<file path="src/rtl/qr_input_feeder.sv">
// Frame row buffer feeding QR_top: loads up to DEPTH rows from the host, streams them out on
// qr_value, holds the last row until finish_in, then re-arms.
module qr_input_feeder #(
  parameter int unsigned DW    = 13,
  parameter int unsigned DEPTH = 9,
  parameter int unsigned AW    = 4
) (
  input  logic          clk,
  input  logic          reset,
  input  logic          wr_en,
  input  logic          wr_last,
  input  logic [DW-1:0] wr_a,
  input  logic [DW-1:0] wr_b,
  input  logic [DW-1:0] wr_c,
  input  logic [DW-1:0] wr_d,
  output logic          wr_ready,
  input  logic          qr_value,
  input  logic          finish_in,
  output logic [DW-1:0] data_inA,
  output logic [DW-1:0] data_inB,
  output logic [DW-1:0] data_inC,
  output logic [DW-1:0] data_inD,
  output logic          last_end,
  output logic          busy,
  output logic          ovf_err
);

  localparam int unsigned RW = 4 * DW + 1;

  typedef enum logic [1:0] {StLoad, StStream, StHold} state_t;

  state_t        state_q, state_d;
  logic [AW-1:0] wr_ptr_q, wr_ptr_d;
  logic [AW-1:0] rd_ptr_q, rd_ptr_d;
  logic [AW-1:0] count_q, count_d;
  logic [RW-1:0] out_q, out_d;
  logic          ovf_q;

  // Row layout: {last, a, b, c, d}
  logic [RW-1:0] mem [DEPTH];

  logic          accept;
  logic          last_acc;
  logic [RW-1:0] rd_row;

  function automatic logic [AW-1:0] ptr_inc(input logic [AW-1:0] p);
    return (p == AW'(DEPTH - 1)) ? '0 : p + 1'b1;
  endfunction

  assign wr_ready = (state_q == StLoad) && (count_q != AW'(DEPTH));
  assign accept   = wr_en & wr_ready;
  // A full buffer closes the frame even without wr_last.
  assign last_acc = wr_last | (count_q == AW'(DEPTH - 1));
  assign rd_row   = mem[rd_ptr_q];

  always_ff @(posedge clk) begin
    if (accept) begin
      mem[wr_ptr_q] <= {last_acc, wr_a, wr_b, wr_c, wr_d};
    end
  end

  always_comb begin
    state_d  = state_q;
    wr_ptr_d = wr_ptr_q;
    rd_ptr_d = rd_ptr_q;
    count_d  = count_q;
    out_d    = '0;
    unique case (state_q)
      StLoad: begin
        if (accept) begin
          wr_ptr_d = ptr_inc(wr_ptr_q);
          count_d  = count_q + 1'b1;
          if (last_acc) state_d = StStream;
        end
      end
      StStream: begin
        if (finish_in) begin
          wr_ptr_d = '0;
          rd_ptr_d = '0;
          count_d  = '0;
          state_d  = StLoad;
        end else if (qr_value && (count_q != '0)) begin
          out_d    = rd_row;
          rd_ptr_d = ptr_inc(rd_ptr_q);
          count_d  = count_q - 1'b1;
          if (rd_row[RW-1]) state_d = StHold;
        end
      end
      StHold: begin
        out_d = out_q;
        if (finish_in) begin
          out_d    = '0;
          wr_ptr_d = '0;
          rd_ptr_d = '0;
          count_d  = '0;
          state_d  = StLoad;
        end
      end
      default: state_d = StLoad;
    endcase
  end

  always_ff @(posedge clk or negedge reset) begin
    if (!reset) begin
      state_q  <= StLoad;
      wr_ptr_q <= '0;
      rd_ptr_q <= '0;
      count_q  <= '0;
      out_q    <= '0;
      ovf_q    <= 1'b0;
    end else begin
      state_q  <= state_d;
      wr_ptr_q <= wr_ptr_d;
      rd_ptr_q <= rd_ptr_d;
      count_q  <= count_d;
      out_q    <= out_d;
      ovf_q    <= ovf_q | (wr_en & ~wr_ready);
    end
  end

  assign last_end = out_q[RW-1];
  assign data_inA = out_q[4*DW-1:3*DW];
  assign data_inB = out_q[3*DW-1:2*DW];
  assign data_inC = out_q[2*DW-1:DW];
  assign data_inD = out_q[DW-1:0];
  assign busy     = (state_q != StLoad);
  assign ovf_err  = ovf_q;

endmodule

</file>
<file path="config.mk">
export PLATFORM = asap7
export DESIGN_NAME = qr_input_feeder
export DESIGN_NICKNAME = d
export VERILOG_FILES = /design/src/rtl/qr_input_feeder.sv
export SDC_FILE = /design/constraint.sdc
export NUM_CORES = 1
export LEC_CHECK = 0
export ABC_AREA = 1
export BUFFER_PORTS_ARGS = -buffer_cell BUFx2_ASAP7_75t_R
export CAP_MARGIN = 20
export CELL_PAD_IN_SITES_DETAIL_PLACEMENT = 0
export CELL_PAD_IN_SITES_GLOBAL_PLACEMENT = 2
export CORE_MARGIN = 1
export CORE_UTILIZATION = 35
export CORNER = BC
export DETAILED_ROUTE_END_ITERATION = 8
export PLACE_DENSITY = 0.7
export SLEW_MARGIN = 20
export SYNTH_ARGS = -nofsm -noshare
export SYNTH_HDL_FRONTEND = slang
export SYNTH_SLANG_ARGS = --single-unit
</file>
<file path="constraint.sdc">
# times in ps, capacitances in fF
create_clock -name clk -period 200 [get_ports clk]
set_clock_uncertainty 15 [all_clocks]
set_input_delay 40 -clock clk [delete_from_list [all_inputs] [get_ports clk]]
set_output_delay 40 -clock clk [all_outputs]
set_load 0.5 [all_outputs]
</file>
==> results of run 1 <==
==> cells by family (layout without fill, tap and decap cells) <==
family / count (synthesis) / count (layout) / synth area share [%]
AO/OA/AOI/OAI: 1227 / 1227 / 33.45
flip-flops: 545 / 545 / 43.99
buffers and inverters: 471 / 1055 / 7.983
XOR/XNOR: 3 / 3 / 0.1284
other: 1 / 68 / 0.01167
AND/OR/NAND/NOR: 593 / 596 / 14.43
==> metal layers <==
metal,vias to the layer above,part of all wire [%],track usage (%)
M4,113,8.5,1.969
M1,10655,-,-
M5,0,1.2,1.116
M6,0,0,0
M2,16592,42,27.04
M3,1524,48,21.39
M7,-,0,0
==> where the power goes <==
part	switching (mW)	leakage (nW)	internal [mW]
logic	6.52	249	7.01
clock network	1.51	12.8	1.80
registers	1.31	78.0	7.35
==> sequential cells by signal, indices dropped and copies added, names as in the netlist <==
register and count:
ovf_err 1, out_q 53, mem 477, state_q 2
wr_ptr_q 4, rd_ptr_q 4, count_q 4
==> repair_timing <==
action	CTS	global route
pin swaps	91	42
hold buffers	216	0
endpoints found under the hold margin	555	0
gates resized for setup	416	238
setup endpoints to repair	596	600
setup buffers	65	31
gates cloned	70	23
==> cell usage after synthesis <==
master | n | area share, %
NOR2x2 | 1 | 0.039
BUFx5 | 1 | 0.031
INVx1 | 242 | 2.8
BUFx12f | 6 | 0.42
BUFx4 | 2 | 0.054
OR4x1 | 3 | 0.082
INVx2 | 2 | 0.031
NOR2x1 | 102 | 2.4
NAND2x2 | 6 | 0.23
AND3x4 | 1 | 0.054
AO21x1 | 517 | 12
AND2x4 | 2 | 0.078
BUFx3 | 23 | 0.54
OA21x2 | 219 | 6.0
OA211x2 | 47 | 1.5
AO21x2 | 20 | 0.54
DFFASRHQNx1 | 68 | 6.9
OAI22x1 | 6 | 0.23
INVx4 | 1 | 0.023
BUFx6f | 13 | 0.51
BUFx4f | 3 | 0.093
BUFx2 | 178 | 3.5
AND3x1 | 53 | 1.2
NAND3x1 | 21 | 0.90
DFFHQNx1 | 477 | 37
NAND2x1 | 375 | 8.8
AO32x1 | 2 | 0.062
OAI21x1 | 318 | 9.9
TIEHIx1 | 1 | 0.012
AOI22x1 | 22 | 0.86
AND2x2 | 29 | 0.68
XOR2x2 | 3 | 0.13
AOI21x1 | 76 | 2.4
==> cell usage in the layout (no fill, tap or decap), types with 4 or more instances in the layout <==
cell type    count
DFFHQNx1       477
OAI21x1        318
NAND2x1        223
INVx2            7
AND3x1          52
BUFx6f         140
BUFx2          337
NOR2x1          57
NAND3x1         21
INVx1          233
OAI22x1          6
NAND2x2        159
AOI21x1         76
BUFx4           10
BUFx3          125
OA21x2         219
AO21x2          22
TIEHIx1         68
BUFx12f        124
BUFx16f         28
AOI22x1         22
AO21x1         515
BUFx12           4
AND2x4           4
AND2x2          28
OA211x2         47
BUFx4f          30
NOR2x2          46
DFFASRHQNx1     68
==> area by class of cell <==
| cell class | count | area (sq um) | area share [%] |
|---|---|---|---|
| multi-input combinational | 1826 | 192.1 | 39.60 |
| sequential | 545 | 164.9 | 33.98 |
| timing repair buffer | 757 | 92.15 | 18.99 |
| clock buffer | 48 | 12.70 | 2.618 |
| inverter | 245 | 11.15 | 2.299 |
| tap | 301 | 8.777 | 1.809 |
| tie | 68 | 2.974 | 0.6131 |
| clock inverter | 5 | 0.4228 | 0.08715 |
==> path summary, 6_finish.rpt <==
| kind | start | endpoint | slack (ps) | depth (start not counted) |
|---|---|---|---|---|
| worst max-delay path | state_q[1]$_DFFE_PN0P_ | mem[6][10]$_DFFE_PP_ | -58 | 11 |
| worst min-delay path | wr_b[0] | mem[4][26]$_DFFE_PP_ | 7 | 5 |
| worst max register to register | state_q[1]$_DFFE_PN0P_ | mem[6][10]$_DFFE_PP_ | -58 | 11 |
| worst min register to register | mem[5][38]$_DFFE_PP_ | mem[5][38]$_DFFE_PP_ | 20 | 1 |
| max in group asynchronous | reset | out_q[12]$_DFFE_PN0P_ | 115 | 7 |
| min in group asynchronous | reset | ovf_err$_DFF_PN0_ | 13 | 7 |
==> tightest hold or removal path, cell delays in order <==
cell and delay, ps:
BUFx2 10, BUFx2 12, BUFx2 13, BUFx2 17, OA21x2 18
==> metrics.txt, run 1 <==
outcome=finished, violations left; failing checks=negative setup slack; CP max-delay cell=DFFASRHQNx1; fin crit period=258.4 ps; Remaining Overflow, GRT=0; Leakage=339.5 nW; setup_tns=-23365 ps; IO Port Bufs=113; DR WL M3=5330 um; PnR worst setup slack=-58.44 ps; TritonRoute pass-1 iters=4; Post-DP Area=405.1 sq um; Crit path max-delay family=buffers and inverters; Detailed Place HPWL=6942 um; Rows=120; Die Ht=34.72 um; share of layout cells above drive strength 1=38.72%; Req. time, crit path=252 ps; final cell area excluding filler cells=485.1 sq um; antenna-violating nets left=0; CTS Buffer Depth=3; HP Class=in2reg; M2 Wirelength=4706 um; GRT Total Usage=10.61%; Core Region=1059 sq um; register area share after synthesis=43.99%; WL M4=947 um; first-pass GRT wire length=15700 um; routability cong.=0.5688; vias per cell=7.611; Synth Warn #=1; Ports=114; setup violators final=576; Vias=28884; post-layout util=45.83%; Final Hold Fails=0; post-synthesis cell area=374.8 sq um; post-route insts no fill=3795; total power=25.50 mW; largest net degree at the start of global routing=46; Inserted Clock Buffers=30; max-cap violations=0; ANT cells=0; Synth-to-Final Area Change=29.45%; period utilization=129.2%; Die Wd=34.72 um; kind of critical path=reg2reg; latest clock arrival within the worst-skew pair=82 ps; placed insts=3355; Starting Density=35.41%; TritonCTS clock tree=done; vias in the first global route=25394; flops & latches, synth=545; H-tree levels=1; Wirelength per Cell=2.930 um; slew of the pin with the lowest slew margin=97.86 ps; crit-path cells=AND2x2 -> OAI21x1 -> BUFx3 -> NOR2x2 -> BUFx3 -> AND2x4 -> NAND2x2 -> BUFx6f -> BUFx12f -> NAND2x2 -> OA21x2; clock sinks=545; die area=1206 sq um; hold_ws=6.541 ps; maximum net fanout on the critical path=8; crit start category=register; Fillers=5165; DRT Wirelength=11120 um; synth unique cells=33; RSZ-0062 raised after global routing=true; Root Buffer=BUFx8; Arrival @ worst endpoint=310 ps; CP peak stage delay=45 ps; pre-CTS worst setup slack=-29.44 ps; fin nets=3531; worst vdd ir=0.01859 V; DRC viols=0; Cells after Synth=2840; fmax=3869 MHz; Power Dens Cells=52550 nW/um^2; Slew Limit Fails=0; syn avg cell area=0.1320 sq um; CP Capture Type=register; CP Buf/Inv Count=4; max_slew headroom=69.42%; iteration-0 DRC count of the detailed router=464; Worst-path clk slew=15 ps
Note: power is estimated with default switching activity, not from simulation.
==> inputs of run 2 (changes only) <==
--- a/config.mk
+++ b/config.mk
@@ -10,6 +10,7 @@
 export CAP_MARGIN = 20
 export CELL_PAD_IN_SITES_DETAIL_PLACEMENT = 0
 export CELL_PAD_IN_SITES_GLOBAL_PLACEMENT = 2
+export CORE_ASPECT_RATIO = 1.4
 export CORE_MARGIN = 1
 export CORE_UTILIZATION = 35
 export CORNER = BC
==> metrics.txt, run 2 (same netlist as run 1, synthesis figures left out) <==
first-pass GRT wire length=16150 um; final cell area excluding filler cells=489.0 sq um; crit-path cells=INVx2 -> NAND2x1 -> OAI21x1 -> BUFx3 -> NOR2x2 -> AND3x4 -> NAND2x2 -> BUFx3 -> BUFx12f -> BUFx6f -> OAI21x1; Die Wd=29.66 um; Detailed Place HPWL=6892 um; R2R Path Start=count_q[0]$_DFFE_PN0P_; Req. time, crit path=257 ps; post-route insts no fill=3874; hold_sp=wr_b[11]; HP Class=in2reg; failing checks=negative setup slack; fin crit period=257.1 ps; fmax=3890 MHz; Power Dens Cells=51760 nW/um^2; Worst-path clk slew=15 ps; worst vdd ir=0.01742 V; largest net degree at the start of global routing=46; Largest regs=mem: 477 flops, out_q: 53 flops; period utilization=128.6%; IO Port Bufs=113; number of flip-flops in the largest register=477; vias per cell=7.455; share of layout cells above drive strength 1=38.82%; Inserted Clock Buffers=29; hold endpoint=mem[7][37]$_DFFE_PP_; CP Buf/Inv Count=5; clock sinks=545; Die Ht=40.72 um; Slew Limit Fails=0; most common cell after layout, fill and taps aside=AO21x1; Root Buffer=BUFx8; worst reg2reg path depth=11; FF-to-FF setup slack=-57 ps; Final Hold Fails=0; Ports=114; vias in the first global route=26509; maximum net fanout on the critical path=15; kind of critical path=reg2reg; RR Endpoint=mem[1][50]$_DFFE_PP_; CP peak stage delay=46 ps; CP Capture Type=register; Post-DP Area=404.9 sq um; total power=25.31 mW; DRT Wirelength=11450 um; Leakage=343.6 nW; placed insts=3385; Starting Density=35.18%; TritonCTS clock tree=done; Synth-to-Final Area Change=30.48%; latest clock arrival within the worst-skew pair=82 ps; H-tree levels=1; routability cong.=0.5755; Wirelength per Cell=2.956 um; CTS Buffer Depth=3; most frequent cells in the layout=AO21x1 (516), DFFHQNx1 (477), BUFx2 (341); slew of the pin with the lowest slew margin=97.50 ps; iteration-0 DRC count of the detailed router=408; Rows=143; PnR worst setup slack=-57.10 ps; GRT Total Usage=10.83%; die area=1208 sq um; max-cap violations=0; hold depth=5; setup violators final=600; fin nets=3551; DRC viols=0; Largest Register=mem; crit start category=register; TritonRoute pass-1 iters=4; RSZ-0062 raised after global routing=true; Core Region=1065 sq um; antenna-violating nets left=0; CP max-delay cell=DFFASRHQNx1; Crit path max-delay family=buffers and inverters; Remaining Overflow, GRT=0; Vias=28879; max_slew headroom=69.53%; outcome=finished, violations left; ANT cells=0; Arrival @ worst endpoint=314 ps
==> run 2: cell types whose count changed in the layout (fill, tap and decap cells not counted), moves of 4 or more <==
cell and change:
INVx3 +7, NOR2x1 -5, BUFx4 -4, NAND2x1 +14, NAND2x2 -14, NOR2x2 +5, BUFx6f +12, BUFx2 +4
==> run 2: cell type report <==
class,instances,area (sq um)
Clock buffer,40,10.26
Clock inverter,14,1.648
Fill cell,5266,576.4
Inverter,245,11.20
Multi-Input combinational cell,1825,191.5
Sequential cell,545,164.9
Tap cell,358,10.44
Tie cell,68,2.974
Timing Repair Buffer,777,95.81
Timing Repair inverter,2,0.2624
==> run 2: report_power, final <==
| group | leakage (nW) | internal, mW | switching [mW] |
|---|---|---|---|
| logic | 255 | 7.08 | 6.53 |
| registers | 78.0 | 7.34 | 1.32 |
| clock network | 11.0 | 1.49 | 1.55 |
| total | 344 | 15.9 | 9.39 |
==> run 2: worst min-delay path, delay by kind of cell <==
| kind | cells | cell delay (ps) |
|---|---|---|
| AO/OA/AOI/OAI | 1 | 18 |
| buffers and inverters | 4 | 56 |
==> run 2: how the worst max path moves through the flow <==
stage | startpoint | slack, ps | cells past startpoint | to
2_1_floorplan | count_q[3]$_DFFE_PN0P_ | -29 | 10 | mem[5][13]$_DFFE_PP_
3_3_place_gp | count_q[0]$_DFFE_PN0P_ | -36 | 8 | mem[0][50]$_DFFE_PP_
3_5_place_dp | rd_ptr_q[0]$_DFFE_PN0P_ | -34 | 8 | out_q[0]$_DFFE_PN0P_
4_1_cts | count_q[3]$_DFFE_PN0P_ | -56 | 6 | wr_ready
5_1_grt | count_q[0]$_DFFE_PN0P_ | -61 | 11 | mem[0][3]$_DFFE_PP_
6_report | count_q[0]$_DFFE_PN0P_ | -57 | 11 | mem[1][50]$_DFFE_PP_
==> run 2: metal layers <==
layer  global-route usage (%)  up-vias  routed length (um)
M1                          -    10697                   -
M2                      23.58    16694                4197
M3                      25.36     1358                6289
M4                      1.279      130                 742
M5                      1.611        0                 223
M6                          0        0                   0
M7                          0        -                   0
==> run 2: per-stage QoR <==
| stage | setup slack, ps | utilization, % | TNS [ps] | hold slack (ps) |
|---|---|---|---|---|
| after floorplan | -28.64 | - | -10148 | 8.097 |
| after global placement | -35.63 | 38.01 | -13790 | 19.30 |
| after detailed placement | -34.11 | 38.01 | -12823 | 19.42 |
| after CTS | -56.25 | 44.68 | -20901 | 0.6872 |
| after global routing | -61.04 | 45.90 | -26679 | 2.092 |
| final | -57.10 | 45.90 | -22579 | 8.728 |
==> run 2: timing repair <==
item                                   4_1_cts  5_1_grt
pin swaps                                   97      104
resized for setup                          462      216
setup buffers                               95       40
setup endpoints to repair                  600      600
cloned                                      79       20
endpoints found under the hold margin      552        0
hold buffers                               224        0
==> inputs of run 3 (changes only) <==
--- a/config.mk
+++ b/config.mk
@@ -14,8 +14,10 @@
 export CORE_MARGIN = 1
 export CORE_UTILIZATION = 35
 export CORNER = BC
+export CTS_BUF_LIST = BUFx4_ASAP7_75t_R BUFx8_ASAP7_75t_R
 export DETAILED_ROUTE_END_ITERATION = 8
 export PLACE_DENSITY = 0.7
+export REMOVE_ABC_BUFFERS = 1
 export SLEW_MARGIN = 20
 export SYNTH_ARGS = -nofsm -noshare
 export SYNTH_HDL_FRONTEND = slang
==> metrics.txt, run 3 (same netlist as run 1, synthesis figures left out) <==
fin nets=3508; Power Dens Cells=52270 nW/um^2; TritonCTS clock tree=done; antenna-violating nets left=0; setup violators final=551; Sw Ratio=35.60%; most frequent cells in the layout=AO21x1 (516), DFFHQNx1 (477), OAI21x1 (318); crit start category=register; Slew Limit Fails=0; Rows=143; Starting Density=35.18%; Switch Pwr=9.059 mW; Vias=28051; Remaining Overflow, GRT=0; Leakage=341.7 nW; Sequential Power Share=34.0%; max_slew headroom=72.02%; M2 Wirelength=4208 um; Largest regs=mem: 477 flops, out_q: 53 flops; max-cap violations=0; HP Class=in2async; worst vdd ir=0.01187 V; TritonRoute pass-1 iters=4; first-pass GRT wire length=15610 um; vias per cell=7.269; Root Buffer=BUFx8; Inserted Clock Buffers=66; ANT cells=0; WL M4=681 um; Final Hold Fails=0; post-layout util=45.70%; outcome=finished, violations left; Die Ht=40.72 um; slew of the pin with the lowest slew margin=89.53 ps; vias in the first global route=26054; fin crit period=248.3 ps; IO Port Bufs=113; routability cong.=0.5631; Arrival @ worst endpoint=294 ps; Req. time, crit path=245 ps; Die Wd=29.66 um; iteration-0 DRC count of the detailed router=325; PnR worst setup slack=-48.30 ps; Power Internal=16.39 mW; Detailed Place HPWL=6703 um; GRT Total Usage=10.48%; die area=1208 sq um; clock network fraction of total power=14.8%; kind of critical path=reg2reg; maximum net fanout on the critical path=7; Worst-path clk slew=12 ps; latest clock arrival within the worst-skew pair=71 ps; Largest Register=mem; RSZ-0062 raised after global routing=true; failing checks=negative setup slack; share of layout cells above drive strength 1=38.73%; pre-CTS worst setup slack=-31.94 ps; Wirelength per Cell=2.791 um; DRT Wirelength=10770 um; Ports=114; largest net degree at the start of global routing=46; Synth-to-Final Area Change=29.91%; period utilization=124.1%; CTS Buffer Depth=3; H-tree levels=3; fmax=4027 MHz; CP Capture Type=register; Core Region=1065 sq um; logic gate share of total power=51.2%; DRC viols=0; number of flip-flops in the largest register=477; DR WL M3=5676 um; most common cell after layout, fill and taps aside=AO21x1; clock sinks=545
run 3: changes by cell type in the layout (fill, tap and decap cells not counted), moves of 5 or more:
cell | previous run | this run
BUFx16f | 28 | 0
BUFx2 | 341 | 279
BUFx4 | 6 | 32
BUFx4f | 27 | 18
BUFx6f | 152 | 144
BUFx8 | 5 | 83
NAND2x2 | 145 | 140
NOR2x1 | 52 | 43
NOR2x2 | 51 | 60
run 3: power groups by stage:
stage	logic, mW	registers (mW)	clock network (mW)
floorplan	7.43	8.54	0
global placement	10.9	8.61	0
detailed placement	11.0	8.63	0
CTS	12.5	8.58	3.81
global route	13.5	8.75	3.94
finish	13.0	8.66	3.76
run 3: worst paths after layout:
check                                        from                    end  slack, ps  cells after the start
max                        count_q[0]$_DFFE_PN0P_   mem[4][23]$_DFFE_PP_        -48                     13
min                                         reset   out_q[8]$_DFFE_PN0P_          8                      3
max reg2reg                count_q[0]$_DFFE_PN0P_   mem[4][23]$_DFFE_PP_        -48                     13
min reg2reg                   mem[5][8]$_DFFE_PP_    mem[5][8]$_DFFE_PP_         20                      1
max in group asynchronous                   reset  out_q[35]$_DFFE_PN0P_        127                      3
min in group clk                         wr_a[10]   mem[8][49]$_DFFE_PP_          9                      5
run 3: metal layers:
| metal | part of all wire (%) | GRT usage (%) | up-vias |
|---|---|---|---|
| M2 | 39 | 23.59 | 15988 |
| M6 | 0 | 0 | 0 |
| M7 | 0 | 0 | - |
| M1 | - | - | 10637 |
| M4 | 6.3 | 1.608 | 172 |
| M3 | 53 | 23.30 | 1252 |
| M5 | 1.9 | 2.023 | 2 |
run 3: critical path, stage by stage (launching register included):
cell and delay [ps]:
DFFASRHQNx1 46, INVx2 10, NAND2x1 10, OAI21x1 10
BUFx3 15, NOR2x2 10, BUFx3 15, AND2x4 16
NAND2x2 13, BUFx6f 20, BUFx6f 16, BUFx12f 12
NAND2x2 8, OA21x2 16
run 3: repair_timing:
action,in CTS,in global routing
gates resized for setup,402,211
setup buffers,45,35
setup endpoints to repair,571,577
pin swaps,58,42
endpoints found under the hold margin,478,0
hold buffers,167,0
gates cloned,59,16
run 3: cell type report:
cell class / instances / area [sq um]
fillers: 5200 / 578.5
flip-flops and latches: 545 / 164.9
well taps: 358 / 10.44
multi-input cells: 1824 / 191.5
repair buffers: 700 / 87.96
clock buffers: 111 / 17.38
inverters: 245 / 11.15
tie cells: 68 / 2.974
clock inverters: 8 / 0.5686
run 3: stage by stage:
step | power [mW] | TNS [ps] | instance area [sq um] | hold slack, ps | instances
floorplan | 15.96 | -190396 | 358.6 | 8.097 | 2681
global placement | 19.55 | -12666 | 409.7 | 19.99 | 3430
detailed placement | 19.64 | -11222 | 409.7 | 19.73 | 3430
CTS | 24.94 | -17649 | 471.3 | 0.2549 | 3819
global route | 26.23 | -23672 | 486.9 | 3.984 | 3859
finish | 25.45 | -19856 | 486.9 | 7.513 | 3859
